File: config.mk
export PLATFORM = asap7
export DESIGN_NAME = simmem_reqack_responder
export DESIGN_NICKNAME = d
export VERILOG_FILES = /design/src/rtl/simmem_reqack_responder.sv
export SDC_FILE = /design/constraint.sdc
export NUM_CORES = 1
export LEC_CHECK = 0
export ABC_AREA = 1
export ABC_CLOCK_PERIOD_IN_PS = 230
export CAP_MARGIN = 20
export CORE_MARGIN = 1.2
export CORE_UTILIZATION = 60
export CORNER = TC
export CTS_BUF_LIST = BUFx4_ASAP7_75t_R BUFx8_ASAP7_75t_R
export DETAILED_ROUTE_END_ITERATION = 8
export DONT_BUFFER_PORTS = 1
export PLACE_DENSITY = 0.78
export SLEW_MARGIN = 20
export SYNTH_ARGS = -nofsm -noshare
export SYNTH_HDL_FRONTEND = slang
export SYNTH_SLANG_ARGS = --single-unit
File: constraint.sdc
# times in ps, capacitances in fF
create_clock -name clk_i -period 230 [get_ports clk_i]
set_input_delay 46 -clock clk_i [delete_from_list [all_inputs] [get_ports clk_i]]
set_output_delay 46 -clock clk_i [all_outputs]
set_load 5 [all_outputs]
File: src/rtl/simmem_reqack_responder.sv
// simmem_reqack_responder: destination-side agent for a level-REQ / pulse-ACK
// handshake. Answers each held request with a one-cycle ACK after a fixed or
// LFSR-derived delay, counts completed handshakes, latches protocol errors and
// stops for good after NumTransactions handshakes.
module simmem_reqack_responder #(
  parameter int          NumTransactions = 8,
  parameter int          DelayWidth      = 3,   // must not exceed 16 (LFSR width)
  parameter bit          RandomDelay     = 1'b1,
  parameter int          FixedDelay      = 2,
  parameter logic [15:0] LfsrSeed        = 16'hACE1,
  localparam int         CntW            = $clog2(NumTransactions + 1)
) (
  input  logic                  clk_i,
  input  logic                  rst_ni,
  input  logic                  enable_i,
  input  logic                  req_i,
  output logic                  ack_o,
  output logic [CntW-1:0]       count_o,
  output logic [DelayWidth-1:0] delay_o,
  output logic                  done_o,
  output logic                  error_o
);

  // An all-zero seed would lock the LFSR, so it is replaced by 1.
  localparam logic [15:0]           SeedEff     = (LfsrSeed == 16'h0000) ? 16'h0001 : LfsrSeed;
  localparam logic [CntW-1:0]       CntLast     = CntW'(NumTransactions);
  localparam logic [DelayWidth-1:0] FixedDelayW = DelayWidth'(FixedDelay);

  typedef enum logic [1:0] {
    StIdle = 2'd0,
    StWait = 2'd1,
    StAck  = 2'd2,
    StDone = 2'd3
  } state_e;

  state_e                state_q, state_d;
  logic [DelayWidth-1:0] wcnt_q, wcnt_d;
  logic [DelayWidth-1:0] delay_q, delay_d;
  logic [CntW-1:0]       count_q, count_d;
  logic [15:0]           lfsr_q, lfsr_d;
  logic                  done_q, done_d;
  logic                  error_q, error_d;
  logic [CntW-1:0]       count_inc;

  // 16-bit Galois LFSR, right shift, taps 0xB400.
  function automatic logic [15:0] lfsr_next(input logic [15:0] s);
    return (s >> 1) ^ (s[0] ? 16'hB400 : 16'h0000);
  endfunction

  assign count_inc = count_q + 1'b1;

  // Next-state and datapath updates; every register holds unless its state acts.
  always_comb begin
    state_d = state_q;
    wcnt_d  = wcnt_q;
    delay_d = delay_q;
    count_d = count_q;
    lfsr_d  = lfsr_q;
    done_d  = done_q;
    error_d = error_q;
    case (state_q)
      StIdle: begin
        if (req_i && enable_i) begin
          delay_d = RandomDelay ? lfsr_q[DelayWidth-1:0] : FixedDelayW;
          wcnt_d  = '0;
          state_d = StWait;
        end
      end
      StWait: begin
        // A dropped request outranks the delay expiring in the same cycle.
        if (!req_i) begin
          error_d = 1'b1;
          state_d = StIdle;
        end else if (wcnt_q == delay_q) begin
          state_d = StAck;
        end else begin
          wcnt_d = wcnt_q + 1'b1;
        end
      end
      StAck: begin
        if (req_i) begin
          count_d = count_inc;
          lfsr_d  = lfsr_next(lfsr_q);
          if (count_inc == CntLast) begin
            done_d  = 1'b1;
            state_d = StDone;
          end else begin
            state_d = StIdle;
          end
        end else begin
          error_d = 1'b1;
          state_d = StIdle;
        end
      end
      StDone: begin
        state_d = StDone;
      end
      default: begin
        state_d = StIdle;
      end
    endcase
  end

  // State and datapath registers with asynchronous reset.
  always_ff @(posedge clk_i or negedge rst_ni) begin
    if (!rst_ni) begin
      state_q <= StIdle;
      wcnt_q  <= '0;
      delay_q <= '0;
      count_q <= '0;
      lfsr_q  <= SeedEff;
      done_q  <= 1'b0;
      error_q <= 1'b0;
    end else begin
      state_q <= state_d;
      wcnt_q  <= wcnt_d;
      delay_q <= delay_d;
      count_q <= count_d;
      lfsr_q  <= lfsr_d;
      done_q  <= done_d;
      error_q <= error_d;
    end
  end

  assign ack_o   = (state_q == StAck);
  assign count_o = count_q;
  assign delay_o = delay_q;
  assign done_o  = done_q;
  assign error_o = error_q;

endmodule

== After elaboration in Yosys (flattened, before gate mapping) ==
Index checks and enable logic that the tools add are counted.

* Bits in read-only memories: 0
* Register bits: 30
* Output and inout bits: 10
* RAM bits: 0
* Word-level logic and storage cells: 41
* Input bits: 4
* Memories: 0
* Latch bits: 0

* Order comparisons: 0
* Div/mod/pow operators: 0
* Equal/unequal tests: 9
* Multipliers: 0
* Add/sub/neg operators: 2
* Bitwise gates (word level): 2
* Shift operators: 0
* Multiplexer cells: 11
* Reductions and logical operators: 10

{| class="wikitable"
|+ Operators with widths
! kind !! number
|-
| $mux W16 || 1
|-
| $xor A15 B16 Y16 || 1
|-
| $mux W2 || 5
|-
| $mux W3 || 3
|-
| $pmux W2 S4 || 1
|-
| $reduce_and A2 Y1 || 4
|-
| $ne A2 B2 Y1 const B || 3
|-
| $pmux W3 S2 || 1
|-
| $add A4 B1 Y4 const B || 1
|-
| $eq A2 B2 Y1 const B || 2
|-
| $eq A4 B4 Y1 const B || 1
|-
| $reduce_and A4 Y1 || 1
|-
| $add A3 B1 Y3 const B || 1
|-
| $eq A3 B3 Y1 || 1
|-
| $ne A3 B3 Y1 const B || 1
|-
| $reduce_and A3 Y1 || 1
|-
| $eq A2 B1 Y1 const B || 1
|-
| $logic_not A2 Y1 || 1
|-
| $reduce_bool A2 Y1 || 1
|-
| $reduce_or A2 Y1 || 1
|-
| $logic_and A1 B1 Y1 || 1
|-
| $not A1 Y1 || 1
|}

== Logic depth before layout (Yosys ltp) ==
Gate-level depths: netlist of run 1.

* Depth in word-level cells: 5
* Mapped depth: 6
* Gate-level depth less buffers: 6

== Worst setup path after synthesis of run 1 ==
OpenSTA, ideal clock, no wires.

* Kind: register -> register
* Start: reg state_q[1]
* End: reg state_q[0]
* Cell stages (with the launch flop): 7
* Library setup time: 24.5 ps
* Data arrival time: 196.9 ps
* Period minus slack after synthesis: 221.4 ps
* Required time: 205.5 ps
* Path buffers: 2
* Path slack: 8.6 ps
* Cells stage by stage: DFFASRHQNx1 > INVx4 > AND3x1 > BUFx6f > BUFx12f > AOI21x1 > OAI21x1

* Longest elaborated chain between the ends: 3
* Elaborated cells on any way between the ends: 8
* Those cells by class: 5 x eq/ne; 1 x mux; 2 x reduce/logical

{| class="wikitable"
|+ Ends and longest elaborated chain
! item !! RTL line !! RTL
|-
| start: declaration || 36 || <nowiki>state_e state_q, state_d;</nowiki>
|-
| start signal: assignment || 107 || <nowiki>state_q <= StIdle;</nowiki>
|-
| start signal: assignment || 115 || <nowiki>state_q <= state_d;</nowiki>
|-
| $eq A2 B1 Y1 or $logic_not A2 Y1 (tied branches) || 61 || <nowiki>case (state_q)</nowiki>
|-
| $ne A3 B3 Y1 (no line) or $ne A2 B2 Y1 (tied branches) || - ||
|-
| $reduce_and A2 Y1 (no line) || - ||
|}

Several ways; a longest one is shown, not always the timed one.
A chain may end at the register's enable or synchronous reset.

== Worst setup path after layout of run 1 ==
* Start: reg state_q[0]
* End: out ack_o

* Longest elaborated chain between the ends: 1

{| class="wikitable"
|+ Ends and longest elaborated chain
! item !! RTL line !! RTL
|-
| $eq A2 B2 Y1 || 125 || <nowiki>assign ack_o = (state_q == StAck);</nowiki>
|-
| end: declaration || 17 || <nowiki>output logic ack_o,</nowiki>
|}

No other way between the ends.

==> metrics.txt, run 1 <==
status finished, final reports clean; combinational family with the most area after synthesis simple AND/OR/NAND/NOR gates; final core utilization 0.7703; top cells by area, synth DFFASRHQNx1 50%, NOR2x1 7.7%, OAI21x1 5.1%; Ports 14; Slew @ Worst Pin ~140 ps; Slew headroom 0.5596; initial drt markers 22; asr flop ratio synth 1.000; WP data required between 150 and 200 ps; H-tree Lvls 2; GRT Util Overall 0.06650; Setup CP Type flop to output port; Cell Pwr Density 28,630 mW/mm^2; post-route cell area 27.92 sq um; Yosys top cell by area DFFASRHQNx1; clk buf depth 2; switching power about 320 uW; setup violators final 0; Post-DRT Antenna Nets 0; Die W 8.568 um; most frequent cell after synthesis DFFASRHQNx1; CP endpoint kind output port; clock share of power 0.140; largest net degree at the start of global routing 31; worst path cell trace INVx3 > NOR2x2 > BUFx6f; number of global-route vias before repair around 1,400; hpwl dp roughly 250 um; share of layout cells above drive strength 1 0.2647; Avg Cell Area, Syn 0.1522 sq um; clk root buf BUFx4; global route overflow 0; VDD IR-drop max slightly above 0.009 V; Vias/cell 5.819; CP arrival 184 ps; RSZ-0062 raised after global routing true; Net Sw Frac 0.3973; Tcrit/Tclk final 0.9981; ys flop type DFFASRHQNx1; post-synthesis xor/xnor area fraction 0.06386; Clock Latency Late Sink around 54 ps; RePlAce Congestion 0.4925; antenna cells 0; Worst Skew 3.437 ps; vias after detailed routing 1,443; Worst-path clk slew around 21 ps; combinational share of power 0.491; Power Total 799.4 uW; CTS tree done; Cell Area, Synth 22.83 sq um; Seq/Total Area, Yosys 0.4981; die area 73.41 sq um; fin. max-slew vios 0; Final Hold Viols 0; Detailed Route WL 371 um; Post-route DRC 0; Hold Path Class input port to flop; startpoint types flop; core area 36.25 sq um; Simple-Gate Fraction of Synth Area 0.1775; routed wire length per instance ~1.5 um; Peak Freq 4356 MHz; Reg power frac 0.369; TritonRoute pass-1 iters 3; Worst path max stage delay between 70 and 80 ps; quantity of I/O buffers inserted on ports 0; Netlist cell types 24; worst-path fanout max 2; cts bufs inserted 5; top cell type's share of synthesized area 0.4981; Leakage Power 19.33 nW; initial core utilization 0.6299; FP Rows 22; global-route wire length before repair 631 um; Final nets 207; Syn Inst Count 150; Post-synth top cells 30 x DFFASRHQNx1, 21 x INVx1, 20 x NOR2x1; Cell Int Power just under 500 uW; placed cell area ~26 sq um; area grow syn2layout 22.29%; Synthesis Warnings 1; Crit-path slowest cell DFFASRHQNx1; DIE HEIGHT between 8 and 9 um; Tmin final 229.6 ps; Seq cells post-synth 30; post-synthesis compound-gate area fraction 0.1654; clk sinks 30; Max Cap Violations 0; share of synthesized cell area in full adder, half adder and majority cells 0
flip-flops by register name, indices dropped and copies added (netlist names):
name,cells
wcnt_q,3
delay_o,3
error_o,1
done_o,1
count_o,4
state_q,2
lfsr_q,16
what timing repair did:
action	4_1_cts	5_1_grt
setup buffers	5	6
hold buffers	3	0
hold endpoints to repair	33	0
endpoints found under the setup margin	1	9
resized for setup	2	9
pin swaps	1	3
through the flow:
stage / hold slack, ps / setup WS [ps] / instances / setup TNS, ps
after CTS: 0.6488 / 0.5148 / 242 / 0
after floorplan: 19.33 / 8.607 / 179 / 0
after global placement: 23.20 / 12.55 / 226 / 0
after detailed placement: 23.19 / 3.378 / 226 / 0
after global routing: 0.2101 / -4.678 / 248 / -11.76
final: 1.635 / 0.4274 / 248 / 0
power by group through the flow:
stage | sequential [mW] | clock (mW) | combinational [mW]
after CTS | 0.295 | 0.113 | 0.372
after floorplan | 0.296 | 0 | 0.314
after global placement | 0.300 | 0 | 0.339
after detailed placement | 0.302 | 0 | 0.344
after global routing | 0.300 | 0.118 | 0.413
final | 0.295 | 0.112 | 0.393
placed cells by master (no fill, tap or decap), types with 5 or more instances in the layout:
master       count
TIEHIx1         30
AND3x1           6
OAI21x1         10
AO21x1          13
DFFASRHQNx1     30
XOR2x2           6
NOR2x1          19
BUFx3           13
BUFx6f           7
NAND2x1         11
BUFx4            5
AO21x2           7
INVx1           20
AOI21x1          5
kinds of logic (layout without fill, tap and decap cells):
group                  count (synthesis)  count (layout)
XOR/XNOR                               9               9
AO/OA/AOI/OAI                         36              36
flip-flops                            30              30
AND/OR/NAND/NOR                       43              43
buffers and inverters                 31              56
other                                  1              30
layer usage:
layer | global-route usage | vias up | wire (um)
M1 | - | 541 | -
M2 | 0.1370 | 809 | 133
M3 | 0.1387 | 77 | 198
M4 | 0.02614 | 16 | 28
M5 | 0.02155 | 0 | 11
M6 | 0 | 0 | 0
M7 | 0 | - | 0
path summary, 6_finish.rpt:
kind | startpoint | end | slack [ps] | depth (start not counted)
worst max-delay path | state_q[0] | ack_o | 0.4 | 3
worst min-delay path | req_i | lfsr_q[11] | 2 | 2
worst max register to register | state_q[1] | lfsr_q[3] | 4 | 7
worst min register to register | lfsr_q[8] | lfsr_q[7] | 55 | 1
max in group asynchronous | rst_ni | lfsr_q[10] | 149 | 1
min in group asynchronous | rst_ni | error_o | 13 | 1
worst max-delay path: cells and delay by family (launching register included):
family	cells	cell delay, ps
AND/OR/NAND/NOR	1	14
buffers and inverters	2	40
flip-flops	1	73
cell type report:
type / instances / area (sq um)
fillers: 168 / 8.325
flip-flops and latches: 30 / 11.37
well taps: 44 / 1.283
tie cells: 30 / 1.312
repair buffers: 23 / 2.377
inverters: 25 / 1.283
multi-input cells: 88 / 9.462
clock inverters: 2 / 0.1458
clock buffers: 6 / 0.6853
(Power assumes the default switching activity.)
==> run 2, diff against run 1 <==
--- a/config.mk
+++ b/config.mk
@@ -12,9 +12,11 @@
 export CORE_UTILIZATION = 60
 export CORNER = TC
 export CTS_BUF_LIST = BUFx4_ASAP7_75t_R BUFx8_ASAP7_75t_R
+export CTS_CLUSTER_SIZE = 30
 export DETAILED_ROUTE_END_ITERATION = 8
 export DONT_BUFFER_PORTS = 1
 export PLACE_DENSITY = 0.78
+export RECOVER_POWER = 100
 export SLEW_MARGIN = 20
 export SYNTH_ARGS = -nofsm -noshare
 export SYNTH_HDL_FRONTEND = slang
==> run 2 against run 1 <==
Compared with the run above: sequential cell count stayed put; hold slack stayed put; critical path type unchanged; clock-buffer cell count stayed put; clock skew hardly changed.
==> metrics.txt, run 2 (synthesis results as in run 1) <==
Tcrit/Tclk final 0.9981; hold path cells 2; Worst-path clk slew about 21 ps; largest net degree at the start of global routing 31; TritonRoute pass-1 iters 3; DIE HEIGHT approximately 8.6 um; Peak Freq 4356 MHz; initial core utilization 0.6299; Die W 8.568 um; RSZ-0062 raised after global routing true; global route overflow 0; switching power about 320 uW; clk root buf BUFx4; VDD IR-drop max 0.009209 V; Post-route DRC 0; FP Rows 22; Worst path max stage delay about 73 ps; quantity of I/O buffers inserted on ports 0; Final Hold Viols 0; Post-DRT Antenna Nets 0; combinational share of power 0.490; clk sinks 30; area grow syn2layout 22.16%; Leakage Power 19.23 nW; Final nets about 210; initial drt markers 22; Clock Latency Late Sink 54 ps; number of flip-flops under the largest register name 16; Crit-path slowest cell DFFASRHQNx1; die area 73.41 sq um; share of layout cells above drive strength 1 0.2647; r2r setup slk 4 ps; CP endpoint kind output port; antenna cells 0; worst-path fanout max 2; final core utilization 0.7695; CP top delay family flip-flops; Setup CP Type flop to output port; FF-to-FF End delay_o[2]; clk buf depth 2; Detailed Route WL ~370 um; Hold EP lfsr_q[11]; Max Cap Violations 0; CTS tree done; startpoint types flop; RePlAce Congestion 0.4925; Vias/cell 5.815; r2r worst-path depth 7; global-route wire length before repair 631 um; Slew @ Worst Pin about 140 ps; core area roughly 36 sq um; Net Sw Frac 0.3977; Buf+Inv Stages, Crit Path 2; Reg with most FFs lfsr_q; H-tree Lvls 2; Hold Crit Start req_i; setup violators final 0; worst path cell trace INVx3 > NOR2x2 > BUFx6f; Reg power frac 0.370; Worst Skew around 3.4 ps; WP data required 184 ps; vias after detailed routing 1,442; fin. max-slew vios 0; CP arrival between 150 and 200 ps; Cell Int Power 480.6 uW; placed cell area 25.50 sq um; Tmin final 229.6 ps; Cell Pwr Density 28,610 mW/mm^2; cts bufs inserted 5; FF-to-FF Start state_q[1]; GRT Util Overall 0.06650; Hold Path Class input port to flop; clock share of power 0.140; routed wire length per instance 1.496 um; most frequent cells in the layout 30 x DFFASRHQNx1, 30 x TIEHIx1, 20 x INVx1, 19 x NOR2x1, 13 x AO21x1; Slew headroom 0.5596; status finished, final reports clean; number of global-route vias before repair 1,374; hpwl dp 253.1 um; Ports 14; post-route cell area 27.89 sq um
[run 2: changes by cell type in the layout (fill, tap and decap cells not counted)]
cell | previous run | this run
BUFx2 | 3 | 5
BUFx3 | 13 | 11
[run 2: repair_timing]
action	4_1_cts	5_1_grt
gates cloned	0	0
endpoints found under the hold margin	33	0
gates resized for setup	2	9
hold buffers	3	0
setup buffers	5	6
pin swaps	1	3
endpoints found under the setup margin	1	9
[run 2: worst max path at each step]
| stage | startpoint | to | slack [ps] | cells after the start |
|---|---|---|---|---|
| floorplan | state_q[1] | state_q[0] | 9 | 6 |
| global placement | state_q[1] | wcnt_q[1] | 13 | 6 |
| detailed placement | state_q[1] | wcnt_q[2] | 3 | 6 |
| CTS | state_q[0] | wcnt_q[2] | 0.5 | 7 |
| global route | state_q[0] | ack_o | -5 | 3 |
| finish | state_q[0] | ack_o | 0.4 | 3 |
[run 2: layer usage]
layer | GRT usage | vias to the layer above | routed length (um)
M6 | 0 | 0 | 0
M7 | 0 | - | 0
M4 | 0.02614 | 16 | 28
M2 | 0.1370 | 808 | 132
M3 | 0.1387 | 77 | 198
M5 | 0.02155 | 0 | 11
M1 | - | 541 | -
[run 2: stage by stage]
step                      instances  TNS [ps]  hold WS (ps)  worst slack [ps]  power [mW]
after CTS                       242         0        0.6488            0.5148      0.7802
after detailed placement        226         0         23.19             3.378      0.6461
after global placement          226         0         23.20             12.55      0.6392
final                           248         0         1.635            0.4275      0.7980
after floorplan                 179         0         19.33             8.607      0.6094
after global routing            248    -11.28        0.2101            -4.678      0.8295
[run 2: cell type report]
class | count | area [sq um]
tie | 30 | 1.312
timing repair buffer | 23 | 2.347
inverter | 25 | 1.283
clock inverter | 2 | 0.1458
fill | 166 | 8.354
clock buffer | 6 | 0.6853
multi-input combinational | 88 | 9.462
tap | 44 | 1.283
sequential | 30 | 11.37
[run 2: power by group through the flow]
stage | registers (mW) | clock network, mW | logic [mW]
after global placement | 0.300 | 0 | 0.339
after CTS | 0.295 | 0.113 | 0.372
after detailed placement | 0.302 | 0 | 0.344
after floorplan | 0.296 | 0 | 0.314
after global routing | 0.300 | 0.118 | 0.411
final | 0.295 | 0.112 | 0.391
[run 2: worst register-to-register path, stage by stage, from the launching register on]
cell and delay [ps]:
DFFASRHQNx1 62, BUFx3 25, BUFx3 22, AND4x1 34, BUFx6f 24, BUFx6f 21
NOR2x1 9, AO21x1 24
==> run 3, diff against run 2 <==
--- a/config.mk
+++ b/config.mk
@@ -11,7 +11,6 @@
 export CORE_MARGIN = 1.2
 export CORE_UTILIZATION = 60
 export CORNER = TC
-export CTS_BUF_LIST = BUFx4_ASAP7_75t_R BUFx8_ASAP7_75t_R
 export CTS_CLUSTER_SIZE = 30
 export DETAILED_ROUTE_END_ITERATION = 8
 export DONT_BUFFER_PORTS = 1
==> run 3 against run 2 <==
Compared with the run above: clock power hardly changed; worst setup slack improved by 3.0 ps; sequential share of layout area decreased by 0.40 points; fmax grew 1.3%; critical path depth is the same; sequential cell count stayed put.
==> metrics.txt, run 3 (synthesis results as in run 1) <==
clk buf depth 2; Die W 8.568 um; clk sinks 30; DIE HEIGHT 8.568 um; Reg with most FFs lfsr_q; Power Total 806.4 uW; startpoint types flop; fin. max-slew vios 0; RePlAce Congestion 0.4925; H-tree Lvls 2; CTS tree done; number of flip-flops under the largest register name 16; CP arrival 181 ps; cts bufs inserted 5; antenna cells 0; share of layout cells above drive strength 1 0.2802; setup ws final 3.386 ps; Worst-path clk slew 32 ps; Final nets 210; vias after detailed routing 1,455; Finished Layout Cells around 250; setup violators final 0; WP data required 184 ps; GRT Util Overall 0.06756; Worst Skew roughly 5.4 ps; Leakage Power 19.72 nW; CP endpoint kind output port; status finished, final reports clean; quantity of I/O buffers inserted on ports 0; area grow syn2layout 23.37%; setup_tns 0 ps; Ports 14; FILL cells 160; number of global-route vias before repair 1,361; Vias/cell 5.797; Slew @ Worst Pin 147.2 ps; Post-route DRC 0; Hold Path Class input port to flop; Cell Pwr Density approximately 29,000 mW/mm^2; most frequent cells in the layout 30 x DFFASRHQNx1, 30 x TIEHIx1, 20 x INVx1, 19 x NOR2x1, 15 x BUFx3; die area 73.41 sq um; VDD IR-drop max 0.009573 V; global-route wire length before repair 637 um; core area between 30 and 40 sq um; clk root buf BUFx2; Slew headroom 0.5399; hpwl dp around 250 um; TritonRoute pass-1 iters 3; placed instance count ~230; pre-CTS WS 3.378 ps; largest net degree at the start of global routing 31; global route overflow 0; Final Hold Viols 0; Peak Freq 4413 MHz; Detailed Route WL 381 um; final core utilization 0.7772; Post-DRT Antenna Nets 0; RSZ-0062 raised after global routing true; initial core utilization 0.6299; worst-path fanout max 2; routed wire length per instance 1.518 um; Tmin final between 200 and 250 ps; Tcrit/Tclk final 0.9853; Clock Latency Late Sink 52 ps; FP Rows 22; Setup CP Type flop to output port; initial drt markers 20; Max Cap Violations 0
==> run 3: cell types whose count changed in the layout (fill, tap and decap cells not counted), sizes merged <==
cell / previous run / this run
INV: 27 / 26
BUF: 29 / 33
==> run 3: final timing paths <==
path | depth (start not counted) | slack, ps | startpoint | endpoint
worst min-delay path | 2 | 3 | req_i | state_q[1]
min in group asynchronous | 1 | 11 | rst_ni | wcnt_q[1]
worst min register to register | 1 | 51 | lfsr_q[8] | lfsr_q[7]
worst max register to register | 7 | 5 | state_q[1] | delay_o[0]
worst max-delay path | 3 | 3 | state_q[0] | ack_o
max in group asynchronous | 1 | 142 | rst_ni | lfsr_q[5]
==> run 3: worst max-delay path, stage by stage (launching register included) <==
cell	delay (ps)
DFFASRHQNx1	75
INVx3	18
NOR2x2	14
BUFx6f	21
==> run 3: layout make-up <==
class / instances / area [sq um] / share of cell area
clock buffers: 7 / 0.7436 / 0.02640
clock inverters: 1 / 0.08748 / 0.003106
inverters: 25 / 1.268 / 0.04503
multi-input cells: 88 / 9.477 / 0.3364
flip-flops and latches: 30 / 11.37 / 0.4037
well taps: 44 / 1.283 / 0.04555
tie cells: 30 / 1.312 / 0.04658
repair buffers: 26 / 2.624 / 0.09317
==> run 3: timing repair <==
action | 4_1_cts | 5_1_grt
endpoints found under the hold margin | 34 | 0
setup endpoints to repair | 1 | 9
hold buffers | 3 | 0
gates cloned | 0 | 1
pin swaps | 1 | 6
resized for setup | 3 | 7
setup buffers | 5 | 8
==> run 3: routing by layer <==
metal | part of all wire | track usage | wire, um | vias to the layer above
M7 | 0 | 0 | 0 | -
M6 | 0 | 0 | 0 | 0
M5 | 0.034 | 0.02836 | 13 | 0
M4 | 0.071 | 0.02124 | 27 | 18
M3 | 0.54 | 0.1438 | 207 | 75
M2 | 0.35 | 0.1350 | 132 | 815
M1 | - | - | - | 547
==> run 3: stage by stage <==
stage | hold slack, ps | area, sq um
3_3_place_gp | 23.20 | 25.50
4_1_cts | 2.139 | 27.16
2_1_floorplan | 19.33 | 24.10
3_5_place_dp | 23.19 | 25.50
5_1_grt | 2.020 | 28.17
6_report | 2.943 | 28.17
==> run 3: power breakdown <==
group / switching [mW] / total [mW] / internal, mW
combinational: 0.208 / 0.400 / 0.192
sequential: 0.0567 / 0.294 / 0.237
clock: 0.0556 / 0.112 / 0.0567
total: 0.320 / 0.806 / 0.486
